<file path="src/rtl/prog_loader.sv">
// -----------------------------------------------------------------------------
// prog_loader
//
// Fills the instruction memory from a framed byte stream. The core never
// writes this memory itself. It is held in reset-hold until a complete image
// has been written.
//
// Frame layout: SYNC_BYTE, word count (16-bit, big-endian), then the words,
// each sent as four bytes, most significant byte first.
//
// Ports
//   CLK         in   1   system clock; all logic runs on the rising edge
//   RST         in   1   synchronous, active-high reset
//   byte_valid  in   1   byte_data is valid this cycle
//   byte_data   in   8   incoming stream byte
//   byte_ready  out  1   loader can accept a byte this cycle
//   mem_we      out  1   instruction memory write strobe, one cycle per word
//   mem_addr    out  32  word-aligned byte address of the write
//   mem_wdata   out  32  instruction word to write
//   cpu_hold    out  1   1 = core held with PC at BASE_ADDR, 0 = core runs
//   done        out  1   image loaded (sticky until RST)
//   error       out  1   frame rejected because count > MAX_WORDS (sticky)
// -----------------------------------------------------------------------------
module prog_loader #(
  parameter logic [31:0] BASE_ADDR = 32'h0000_0000,
  parameter int          MAX_WORDS = 256,
  parameter logic [7:0]  SYNC_BYTE = 8'hA5
) (
  input  logic        CLK,
  input  logic        RST,
  input  logic        byte_valid,
  input  logic [7:0]  byte_data,
  output logic        byte_ready,
  output logic        mem_we,
  output logic [31:0] mem_addr,
  output logic [31:0] mem_wdata,
  output logic        cpu_hold,
  output logic        done,
  output logic        error
);

  typedef enum logic [2:0] {
    S_IDLE,
    S_LEN_HI,
    S_LEN_LO,
    S_DATA,
    S_WRITE,
    S_DONE,
    S_ERR
  } state_t;

  // One extra bit so that the limit comparison cannot overflow.
  localparam logic [16:0] MAX_W = 17'(MAX_WORDS);

  state_t      state_q, state_d;
  logic [15:0] count_q, count_d;
  logic [15:0] word_idx_q, word_idx_d;
  logic [1:0]  byte_idx_q, byte_idx_d;
  logic [31:0] wdata_q, wdata_d;

  // Full count as it will be once the low length byte is consumed.
  logic [15:0] len_full;
  logic [15:0] word_idx_inc;

  assign len_full     = {count_q[15:8], byte_data};
  assign word_idx_inc = word_idx_q + 16'd1;

  always_ff @(posedge CLK) begin
    if (RST) begin
      state_q    <= S_IDLE;
      count_q    <= '0;
      word_idx_q <= '0;
      byte_idx_q <= '0;
      wdata_q    <= '0;
    end else begin
      state_q    <= state_d;
      count_q    <= count_d;
      word_idx_q <= word_idx_d;
      byte_idx_q <= byte_idx_d;
      wdata_q    <= wdata_d;
    end
  end

  always_comb begin
    state_d    = state_q;
    count_d    = count_q;
    word_idx_d = word_idx_q;
    byte_idx_d = byte_idx_q;
    wdata_d    = wdata_q;
    byte_ready = 1'b0;
    mem_we     = 1'b0;
    cpu_hold   = 1'b1;
    done       = 1'b0;
    error      = 1'b0;

    case (state_q)
      S_IDLE: begin
        byte_ready = 1'b1;
        // Any byte other than the sync marker is dropped.
        if (byte_valid && byte_data == SYNC_BYTE) begin
          state_d = S_LEN_HI;
        end
      end

      S_LEN_HI: begin
        byte_ready = 1'b1;
        if (byte_valid) begin
          count_d = {byte_data, 8'h00};
          state_d = S_LEN_LO;
        end
      end

      S_LEN_LO: begin
        byte_ready = 1'b1;
        if (byte_valid) begin
          count_d = len_full;
          if (len_full == 16'd0) begin
            state_d = S_DONE;
          end else if ({1'b0, len_full} > MAX_W) begin
            state_d = S_ERR;
          end else begin
            state_d    = S_DATA;
            byte_idx_d = 2'd0;
            word_idx_d = 16'd0;
          end
        end
      end

      S_DATA: begin
        byte_ready = 1'b1;
        // While byte_valid is low the partial word is simply held.
        if (byte_valid) begin
          wdata_d    = {wdata_q[23:0], byte_data};
          byte_idx_d = byte_idx_q + 2'd1;
          if (byte_idx_q == 2'd3) begin
            state_d = S_WRITE;
          end
        end
      end

      S_WRITE: begin
        // Single bubble per word; byte_ready stays low here.
        mem_we     = 1'b1;
        word_idx_d = word_idx_inc;
        state_d    = (word_idx_inc == count_q) ? S_DONE : S_DATA;
      end

      S_DONE: begin
        cpu_hold = 1'b0;
        done     = 1'b1;
      end

      S_ERR: begin
        error = 1'b1;
      end

      default: begin
        state_d = S_IDLE;
      end
    endcase
  end

  assign mem_addr  = BASE_ADDR + {14'd0, word_idx_q, 2'b00};
  assign mem_wdata = wdata_q;

endmodule

</file>
<file path="config.mk">
export PLATFORM = asap7
export DESIGN_NAME = prog_loader
export DESIGN_NICKNAME = d
export VERILOG_FILES = /design/src/rtl/prog_loader.sv
export SDC_FILE = /design/constraint.sdc
export NUM_CORES = 1
export LEC_CHECK = 0
export BUFFER_PORTS_ARGS = -buffer_cell BUFx2_ASAP7_75t_R
export CAP_MARGIN = 5
export CORE_MARGIN = 1
export CORE_UTILIZATION = 51
export CORNER = BC
export CTS_CLUSTER_SIZE = 30
export DETAILED_ROUTE_END_ITERATION = 10
export GPL_TIMING_DRIVEN = 1
export PLACE_DENSITY = 0.78
export SLEW_MARGIN = 0
export SYNTH_ARGS = -nofsm -noshare
export SYNTH_HDL_FRONTEND = slang
export SYNTH_SLANG_ARGS = --single-unit
</file>
<file path="constraint.sdc">
# times in ps, capacitances in fF
create_clock -name CLK -period 230 [get_ports CLK]
set_input_delay 46 -clock CLK [delete_from_list [all_inputs] [get_ports CLK]]
set_output_delay 46 -clock CLK [all_outputs]
set_load 3 [all_outputs]
</file>
==> results of run 1 <==
[cell families after synthesis]
| logic type | synth area share (%) |
|---|---|
| other | 0.07628 |
| and+or+nand+nor | 21.38 |
| DFF | 35.09 |
| buffers and inverters | 12.26 |
| xor gates and xnor gates | 6.204 |
| AOI/OAI and AO/OA | 24.99 |
[worst min-delay path: cells and delay by family]
kind                   cells  cell delay, ps
buffers and inverters      2              24
AO/OA/AOI/OAI              1              21
[per-stage QoR]
stage	instances	util (%)	worst slack [ps]
2_1_floorplan	490	-	-25.28
3_3_place_gp	627	60.40	-20.57
3_5_place_dp	627	60.40	-23.81
4_1_cts	650	62.90	-16.45
5_1_grt	660	63.72	-21.58
6_report	660	63.72	-16.26
[metal layers]
layer / vias to the layer above / wire length [um] / part of all wire (%) / GRT usage (%)
M7: - / 0 / 0 / 0
M6: 0 / 0 / 0 / 0
M5: 0 / 46 / 3.9 / 3.639
M4: 57 / 101 / 8.5 / 2.046
M3: 263 / 583 / 49 / 18.05
M2: 2358 / 457 / 38 / 20.75
M1: 1770 / - / - / -
[state kept, by name, summed over array words and instances, names as in the netlist]
name / flops
count_q: 16
mem_wdata: 32
byte_idx_q: 2
state_q: 3
word_idx_q: 16
[final timing paths]
path / endpoint / from / cells past startpoint
max reg2reg: state_q[2] / word_idx_q[1] / 7
max: state_q[2] / word_idx_q[1] / 7
min: mem_wdata[4] / byte_data[4] / 3
min reg2reg: byte_idx_q[1] / byte_idx_q[1] / 1
[cell usage after synthesis]
| master | instances | area (sq um) |
|---|---|---|
| NOR2x1 | 32 | 2.799 |
| BUFx2 | 49 | 3.572 |
| OA31x2 | 1 | 0.2187 |
| OR4x1 | 9 | 0.9185 |
| AO32x1 | 1 | 0.1166 |
| NAND3x1 | 1 | 0.1604 |
| NAND2x1 | 15 | 1.312 |
| AOI221x1 | 1 | 0.2041 |
| OAI22x1 | 1 | 0.1458 |
| AO31x2 | 1 | 0.2333 |
| AO21x1 | 50 | 4.374 |
| OR5x1 | 2 | 0.2333 |
| OA22x2 | 1 | 0.1458 |
| BUFx6f | 4 | 0.5832 |
| XNOR2x2 | 12 | 1.925 |
| XOR2x2 | 8 | 1.283 |
| OA211x2 | 36 | 4.199 |
| OR4x2 | 3 | 0.3499 |
| OAI21x1 | 5 | 0.5832 |
| OA21x2 | 24 | 2.449 |
| OR2x2 | 4 | 0.3499 |
| AOI211x1 | 1 | 0.1750 |
| OR2x4 | 1 | 0.1166 |
| OR3x1 | 19 | 1.662 |
| NOR3x1 | 2 | 0.3208 |
| TIELOx1 | 1 | 0.04374 |
| AND2x2 | 14 | 1.225 |
| AND4x1 | 3 | 0.3062 |
| DFFHQNx1 | 69 | 20.12 |
| AND3x1 | 23 | 2.012 |
| OR3x4 | 3 | 0.3937 |
| AO221x1 | 3 | 0.4374 |
| XNOR2x1 | 2 | 0.3499 |
| OR3x2 | 1 | 0.1021 |
| AOI21x1 | 9 | 1.050 |
| BUFx4f | 1 | 0.1166 |
| INVx1 | 63 | 2.756 |
[repair_timing]
| action | CTS | global route |
|---|---|---|
| pin swaps | 11 | 2 |
| endpoints found under the setup margin | 3 | 3 |
| resized for setup | 10 | 1 |
| setup buffers | 8 | 10 |
| endpoints found under the hold margin | 0 | 0 |
| cloned | 0 | 0 |
[power by group]
part	switching [mW]	leakage [nW]	internal [mW]	total (mW)
clock	0.187	1.48	0.161	0.349
combinational	0.0794	39.7	0.0734	0.153
sequential	0.00767	11.4	0.465	0.472
[layout make-up]
cell class | count | share of cell area [%]
inverters | 63 | 4.066
clock inverters | 4 | 0.6353
multi-input cells | 288 | 43.84
tie cells | 16 | 1.017
flip-flops and latches | 69 | 29.22
repair buffers | 132 | 15.97
well taps | 76 | 3.219
clock buffers | 12 | 2.033
==> results.yml, run 1 <==
outcome:
  run_status: "finished, violations left"
  violations: "negative setup slack"
synth:
  postSynthCellCount: 475
  synth.ff_latch_count: 69
  syn_area_per_cell_sq_um: 0.1207
  post_synth_num_cell_types: 37
  syn-cell-area_sq_um: 57.34
  synth_sequential_area_ratio_pct: 35.09
  synthesis.yosys.warnings: 1
setup_path:
  critical-path-slowest-cell: "DFFHQNx1"
  nature_of_the_critical_path_endpoint: "flip-flop"
  cp_data_arrival_time_ps: 281
  criticalPathCategory: "reg2reg"
  largest_stage_delay_on_the_critical_path_ps: 45
  crit_path_max_fanout: 6
  crit_path_start_kind: "flip-flop"
  timing.critical_path.buf_inv: 0
  worst_path_dominant_cell_family: "simple AND/OR/NAND/NOR gates"
  critPathRequiredTime_ps: 264
  reg2reg_slack_ps: -16
  cp_cell_sequence: "OR4x2 -> OR3x2 -> OR4x1 -> AO221x1 -> OR5x1 -> OA21x2 -> AOI211x1"
timing:
  report.final.setup_viol: 2
  finalCriticalPeriod_ps: 246.3
  rsz0062_at_grt: "yes"
  finalMaxSlewViolations: 0
  period_utilization_post_route_pct: 107.1
  hold_ws_ps: 29.95
  hold_violations: 0
  worst_slew_margin_rel_pct: 74.22
  tightest_slew_ps: 82.49
  max_freq_ghz: 4.061
  fin_tns_setup_ps: -31.75
  layout_setup_ws_ps: -16.26
  clock-skew-final_ps: 4.242
clock_network:
  cts_buffers: 9
  ctsLongestPathBuffers: 2
  tritoncts: "done"
  ctsHoldBuffers: 0
  depth_of_the_cts_h_tree: 3
  clock_tree_root: "BUFx2"
  cts_num_sinks: 69
  cts.reportedPaths.clkPinSlew_ps: 30
  clkLatencyLatePin_ps: 48
cells_and_area:
  fill_cells: 566
  design_area_sq_um: 68.85
  ff_latch_area_sq_um: 20.12
  finish.net_count: 590
  synthToLayoutAreaGrowth_pct: 20.06
  fraction_of_layout_instances_using_a_drive_strength_above_1_pct: 44.86
  multi_input_area_sq_um: 30.18
  antenna-diode-count: 0
  layout.cells.most_common: "BUFx2"
  mostFrequentLayoutCells: "72 x BUFx2, 69 x DFFHQNx1, 64 x BUFx3"
global_route:
  grt_overflow_total: 0
  grt_first_pass_wirelength_um: 1943
  grt.total_usage_pct: 9.110
  grt_pass1_vias: 4225
  grt_start_max_net_pins: 34
hold_path:
  min-delay-path-class: "in2reg"
route:
  routedWlPerCell_um: 1.802
  via_cell_ratio: 6.739
  drt_first_iter_violations: 113
  routed_wl_um: 1189
  drc: 0
  drt_pass1_iterations: 3
  antenna_left: 0
  via_count: 4448
die:
  ios: 80
  rows: 38
  die_area_sq_um: 158.8
  die_w_um: 12.60
  effective_utilization_at_floorplan_pct: 53.08
  die_height_um: 12.60
  fp.coreArea_sq_um: 108.0
placed_design:
  hpwlAfterDp_um: 890.2
  globalplace.congestion: 0.5518
  port_buffers: 63
  placed_cell_area_sq_um: 65.26
power_and_ir_drop:
  power_per_cell_area_mw_per_mm2: 14150
  totalPowerFinal_mw: 0.9741
  leakage_nw: 52.60
  peakVddDrop_uv: 8344
run:
  max_cap_violations: 0
(Power assumes the default switching activity.)
==> run 2: changes to the inputs <==
--- a/config.mk
+++ b/config.mk
@@ -8,12 +8,12 @@
 export BUFFER_PORTS_ARGS = -buffer_cell BUFx2_ASAP7_75t_R
 export CAP_MARGIN = 5
 export CORE_MARGIN = 1
-export CORE_UTILIZATION = 51
+export CORE_UTILIZATION = 25
 export CORNER = BC
 export CTS_CLUSTER_SIZE = 30
 export DETAILED_ROUTE_END_ITERATION = 10
 export GPL_TIMING_DRIVEN = 1
-export PLACE_DENSITY = 0.78
+export PLACE_DENSITY = 0.45
 export SLEW_MARGIN = 0
 export SYNTH_ARGS = -nofsm -noshare
 export SYNTH_HDL_FRONTEND = slang
==> results.yml, run 2 (same netlist as run 1, synthesis figures left out) <==
outcome:
  run_status: "finished, violations left"
  violations: "negative setup slack"
placed_design:
  globalplace.congestion: 0.5623
  placed_cell_area_sq_um: 66.34
  port_buffers: 63
  hpwlAfterDp_um: 1013
timing:
  finalMaxSlewViolations: 0
  hold_violations: 0
  worst_slew_margin_rel_pct: 75.06
  period_utilization_post_route_pct: 107.7
  layout_setup_ws_ps: -17.76
  clock-skew-final_ps: 3.131
  max_freq_ghz: 4.036
  tightest_slew_ps: 79.82
  rsz0062_at_grt: "yes"
  finalCriticalPeriod_ps: 247.8
  report.final.setup_viol: 3
run:
  max_cap_violations: 0
setup_path:
  worst-r2r-cell-count: 8
  worst_path_dominant_cell_family: "simple AND/OR/NAND/NOR gates"
  timing.critical_path.buf_inv: 1
  largest_stage_delay_on_the_critical_path_ps: 50
  crit_path_max_fanout: 5
  nature_of_the_critical_path_endpoint: "flip-flop"
  timing.critical_path.depth: 8
  criticalPathCategory: "reg2reg"
  critPathRequiredTime_ps: 273
  crit-reg2reg-launch: "word_idx_q[4]"
  cp_data_arrival_time_ps: 291
  critical-path-slowest-cell: "DFFHQNx2"
  crit_path_start_kind: "flip-flop"
  cp_cell_sequence: "OR4x2 -> OR3x2 -> BUFx6f -> XNOR2x2 -> OR2x2 -> OR5x1 -> OA21x2 -> OA211x2"
  crit_path_start: "word_idx_q[4]"
cells_and_area:
  design_area_sq_um: 69.58
  largest_register_ff_count: 32
  fraction_of_layout_instances_using_a_drive_strength_above_1_pct: 44.00
  antenna-diode-count: 0
  layout.cells.most_common: "DFFHQNx1"
  synthToLayoutAreaGrowth_pct: 21.33
  finish.net_count: 582
  mostFrequentLayoutCells: "67 x DFFHQNx1, 62 x BUFx2, 61 x INVx1"
  utilization_pct: 31.10
  fill_cells: 1076
global_route:
  grt_overflow_total: 0
  grt_first_pass_wirelength_um: 2155
  grt_pass1_vias: 4116
  grt.total_usage_pct: 5.702
  grt_start_max_net_pins: 56
die:
  die_area_sq_um: 294.0
  fp.coreArea_sq_um: 223.7
  die_w_um: 17.15
  effective_utilization_at_floorplan_pct: 25.63
  ios: 80
  rows: 55
  die_height_um: 17.15
route:
  detailroute.wirelength.m4_um: 84
  via_cell_ratio: 6.426
  uppermost_metal_layer_occupied_by_signal_nets: "M5"
  routed_wl_um: 1377
  antenna_left: 0
  routedWlPerCell_um: 2.010
  drc: 0
  wl_m3_um: 641
  routedLengthm2_um: 589
  drt_first_iter_violations: 132
  via_count: 4402
  drt_pass1_iterations: 4
clock_network:
  depth_of_the_cts_h_tree: 3
  cts_buffers: 9
  clkLatencyLatePin_ps: 48
  cts.reportedPaths.clkPinSlew_ps: 18
  clock_tree_root: "BUFx4"
  ctsLongestPathBuffers: 2
  tritoncts: "done"
  cts_num_sinks: 69
power_and_ir_drop:
  totalPowerFinal_mw: 1.044
  power_per_cell_area_mw_per_mm2: 15010
  leakage_nw: 52.53
  peakVddDrop_uv: 3192
hold_path:
  timing.hold.worst.start: "RST"
  min_delay_path_depth: 3
  min-delay-path-class: "in2reg"
-- run 2: cell count changes in the layout (fill, tap and decap cells not counted), sizes merged --
cell / before / now
BUF: 144 / 137
INV: 67 / 65
-- run 2: what timing repair did --
| action | CTS | global route |
|---|---|---|
| gates resized for setup | 5 | 6 |
| setup buffers | 8 | 0 |
| pin swaps | 6 | 5 |
| hold buffers | 0 | 0 |
| setup endpoints to repair | 4 | 3 |
-- run 2: path summary, 6_finish.rpt --
kind / to / slack [ps]
max: state_q[1] / -18
min: word_idx_q[3] / 32
max reg2reg: state_q[1] / -18
min reg2reg: byte_idx_q[1] / 40
-- run 2: layout make-up --
| type | count | area (sq um) | area share, % |
|---|---|---|---|
| Multi-Input combinational cell | 288 | 30.17 | 43.36 |
| Clock buffer | 13 | 2.056 | 2.955 |
| Inverter | 63 | 2.785 | 4.003 |
| Tie cell | 16 | 0.6998 | 1.006 |
| Clock inverter | 2 | 0.2187 | 0.3143 |
| Sequential cell | 69 | 20.15 | 28.96 |
| Timing Repair Buffer | 124 | 10.29 | 14.79 |
| Tap cell | 110 | 3.208 | 4.610 |
-- run 2: metal layers --
metal,GRT usage (%),vias to the layer above
M6,0,0
M4,1.679,59
M1,-,1753
M5,2.469,0
M7,0,-
M3,10.85,200
M2,12.93,2390
-- run 2: report_power, final --
group | switching [mW] | internal (mW) | leakage, nW
clock network | 0.177 | 0.246 | 2.01
registers | 0.00703 | 0.466 | 11.5
logic | 0.0791 | 0.0687 | 39.1
-- run 2: metrics by stage --
step / setup TNS, ps / std cells / hold WS, ps / worst slack [ps]
2_1_floorplan: -43.81 / 490 / 37.45 / -25.28
3_3_place_gp: -43.30 / 662 / 39.32 / -25.94
3_5_place_dp: -51.01 / 662 / 39.15 / -29.97
4_1_cts: -48.88 / 685 / 30.81 / -17.16
5_1_grt: -52.72 / 685 / 30.20 / -21.43
6_report: -37.48 / 685 / 31.78 / -17.76
-- run 2: worst reg2reg max path: cells and delay by family (launching register included) --
| kind | cells | stage delay, ps |
|---|---|---|
| and+or+nand+nor | 4 | 120 |
| DFF | 1 | 50 |
| AOI/OAI and AO/OA | 2 | 39 |
| xor gates and xnor gates | 1 | 18 |
| buffers and inverters | 1 | 17 |
==> run 3: changes to the inputs <==
--- a/config.mk
+++ b/config.mk
@@ -8,12 +8,12 @@
 export BUFFER_PORTS_ARGS = -buffer_cell BUFx2_ASAP7_75t_R
 export CAP_MARGIN = 5
 export CORE_MARGIN = 1
-export CORE_UTILIZATION = 25
+export CORE_UTILIZATION = 30
 export CORNER = BC
 export CTS_CLUSTER_SIZE = 30
 export DETAILED_ROUTE_END_ITERATION = 10
 export GPL_TIMING_DRIVEN = 1
-export PLACE_DENSITY = 0.45
+export PLACE_DENSITY = 0.52
 export SLEW_MARGIN = 0
 export SYNTH_ARGS = -nofsm -noshare
 export SYNTH_HDL_FRONTEND = slang
==> results.yml, run 3 (same netlist as run 1, synthesis figures left out) <==
outcome:
  run_status: "finished, violations left"
  violations: "negative setup slack"
die:
  die_area_sq_um: 250.4
  effective_utilization_at_floorplan_pct: 30.85
  fp.coreArea_sq_um: 185.9
  die_w_um: 15.83
  ios: 80
  die_height_um: 15.83
  rows: 50
global_route:
  grt.total_usage_pct: 6.392
  grt_start_max_net_pins: 56
  grt-busiest-layer: "M2"
  grt_use_m4_pct: 1.797
  grt_overflow_total: 0
  global_route.usage.m3_pct: 12.28
  groute.layer.m2.usage_pct: 14.57
  grt_pass1_vias: 4080
  grt_first_pass_wirelength_um: 2012
power_and_ir_drop:
  power_per_cell_area_mw_per_mm2: 14730
  leakage_nw: 51.78
  peakVddDrop_uv: 4354
setup_path:
  cpMostUsedCell: "OR4x1"
  nature_of_the_critical_path_endpoint: "flip-flop"
  worst_path_dominant_cell_family: "simple AND/OR/NAND/NOR gates"
  crit-reg2reg-capture: "state_q[1]"
  worst-r2r-cell-count: 7
  cp_cell_sequence: "OR4x1 -> OR3x2 -> OR4x1 -> AO221x1 -> OR5x1 -> OA21x2 -> OA211x2"
  crit_path_start: "word_idx_q[1]"
  criticalPathCategory: "reg2reg"
  crit-reg2reg-launch: "word_idx_q[1]"
  largest_stage_delay_on_the_critical_path_ps: 45
  critical-path-slowest-cell: "DFFHQNx1"
  critPathRequiredTime_ps: 273
  crit_path_start_kind: "flip-flop"
  crit_path_max_fanout: 6
  cp_data_arrival_time_ps: 288
  timing.critical_path.buf_inv: 0
  reg2reg_slack_ps: -15
cells_and_area:
  synthToLayoutAreaGrowth_pct: 20.21
  utilization_pct: 37.08
  mostFrequentLayoutCells: "67 x DFFHQNx1, 62 x BUFx2, 61 x INVx1"
  layout.cells.most_common: "DFFHQNx1"
  finish.net_count: 580
  antenna-diode-count: 0
  largest_register_ff_count: 32
  fraction_of_layout_instances_using_a_drive_strength_above_1_pct: 43.80
route:
  routed_wl_um: 1288
  antenna_left: 0
  drt_pass1_iterations: 3
  via_count: 4333
  drt_first_iter_violations: 90
  via_cell_ratio: 6.438
  routedWlPerCell_um: 1.914
  drc: 0
clock_network:
  clkLatencyLatePin_ps: 47
  cts.reportedPaths.clkPinSlew_ps: 18
  cts_num_sinks: 69
  ctsHoldBuffers: 0
  clock_tree_root: "BUFx4"
  ctsLongestPathBuffers: 2
  tritoncts: "done"
  cts_buffers: 9
  depth_of_the_cts_h_tree: 3
timing:
  rsz0062_at_grt: "yes"
  clock-skew-final_ps: 2.823
  hold_violations: 0
  max_freq_ghz: 4.078
  report.final.setup_viol: 2
  finalMaxSlewViolations: 0
  tightest_slew_ps: 66.53
  layout_setup_ws_ps: -15.22
  finalCriticalPeriod_ps: 245.2
  worst_slew_margin_rel_pct: 79.21
  period_utilization_post_route_pct: 106.6
  fin_tns_setup_ps: -27.83
hold_path:
  min_delay_path_depth: 3
  hold-path-endpoint: "mem_wdata[4]"
  timing.hold.worst.start: "byte_data[4]"
  min-delay-path-class: "in2reg"
placed_design:
  hpwlAfterDp_um: 956
  globalplace.congestion: 0.5281
  port_buffers: 63
  preCtsSetupSlack_ps: -23.28
run:
  max_cap_violations: 0
==> run 3: worst min-delay path, cell delays in order <==
cell and delay (ps):
BUFx2 11, BUFx3 13, OA211x2 21
==> run 3: metrics by stage <==
step	power, mW	area (sq um)	instances	hold slack, ps
CTS	1.022	68.67	670	29.09
global route	1.044	68.93	673	29.10
finish	1.015	68.93	673	31.68
detailed placement	0.6362	65.93	650	39.24
floorplan	0.6144	58.03	490	37.45
global placement	0.6359	65.93	650	39.32
==> run 3: worst max path at each step <==
stage                            end  slack (ps)  cells after the start
after floorplan           state_q[1]         -25                     10
after global placement    state_q[1]         -22                      7
after detailed placement  state_q[1]         -23                      7
after CTS                 state_q[1]         -13                      7
after global routing      state_q[1]         -20                      7
final                     state_q[1]         -15                      7
==> run 3: what timing repair did <==
item / in CTS / in global routing
setup buffers: 5 / 3
endpoints found under the hold margin: 0 / 0
resized for setup: 10 / 0
pin swaps: 7 / 0
endpoints found under the setup margin: 3 / 3
==> run 3: cell type report <==
| cell class | instances | area, sq um |
|---|---|---|
| inverters | 63 | 2.785 |
| repair buffers | 122 | 10.12 |
| flip-flops and latches | 69 | 20.15 |
| clock inverters | 3 | 0.2770 |
| well taps | 100 | 2.916 |
| clock buffers | 12 | 1.823 |
| multi-input cells | 288 | 30.17 |
| tie cells | 16 | 0.6998 |
| fillers | 924 | 117.0 |
==> run 3: per-layer routing <==
| metal | vias up | routed length, um | part of all wire [%] |
|---|---|---|---|
| M7 | - | 0 | 0 |
| M6 | 0 | 0 | 0 |
| M5 | 0 | 53 | 4.1 |
| M4 | 61 | 82 | 6.4 |
| M3 | 180 | 616 | 48 |
| M2 | 2342 | 535 | 42 |
| M1 | 1750 | - | - |
==> run 3: power by group <==
group | internal, mW | switching (mW) | total [mW] | leakage, nW
sequential | 0.466 | 0.00718 | 0.473 | 11.5
combinational | 0.0688 | 0.0784 | 0.147 | 38.5
clock | 0.218 | 0.176 | 0.395 | 1.81
total | 0.753 | 0.262 | 1.02 | 51.8
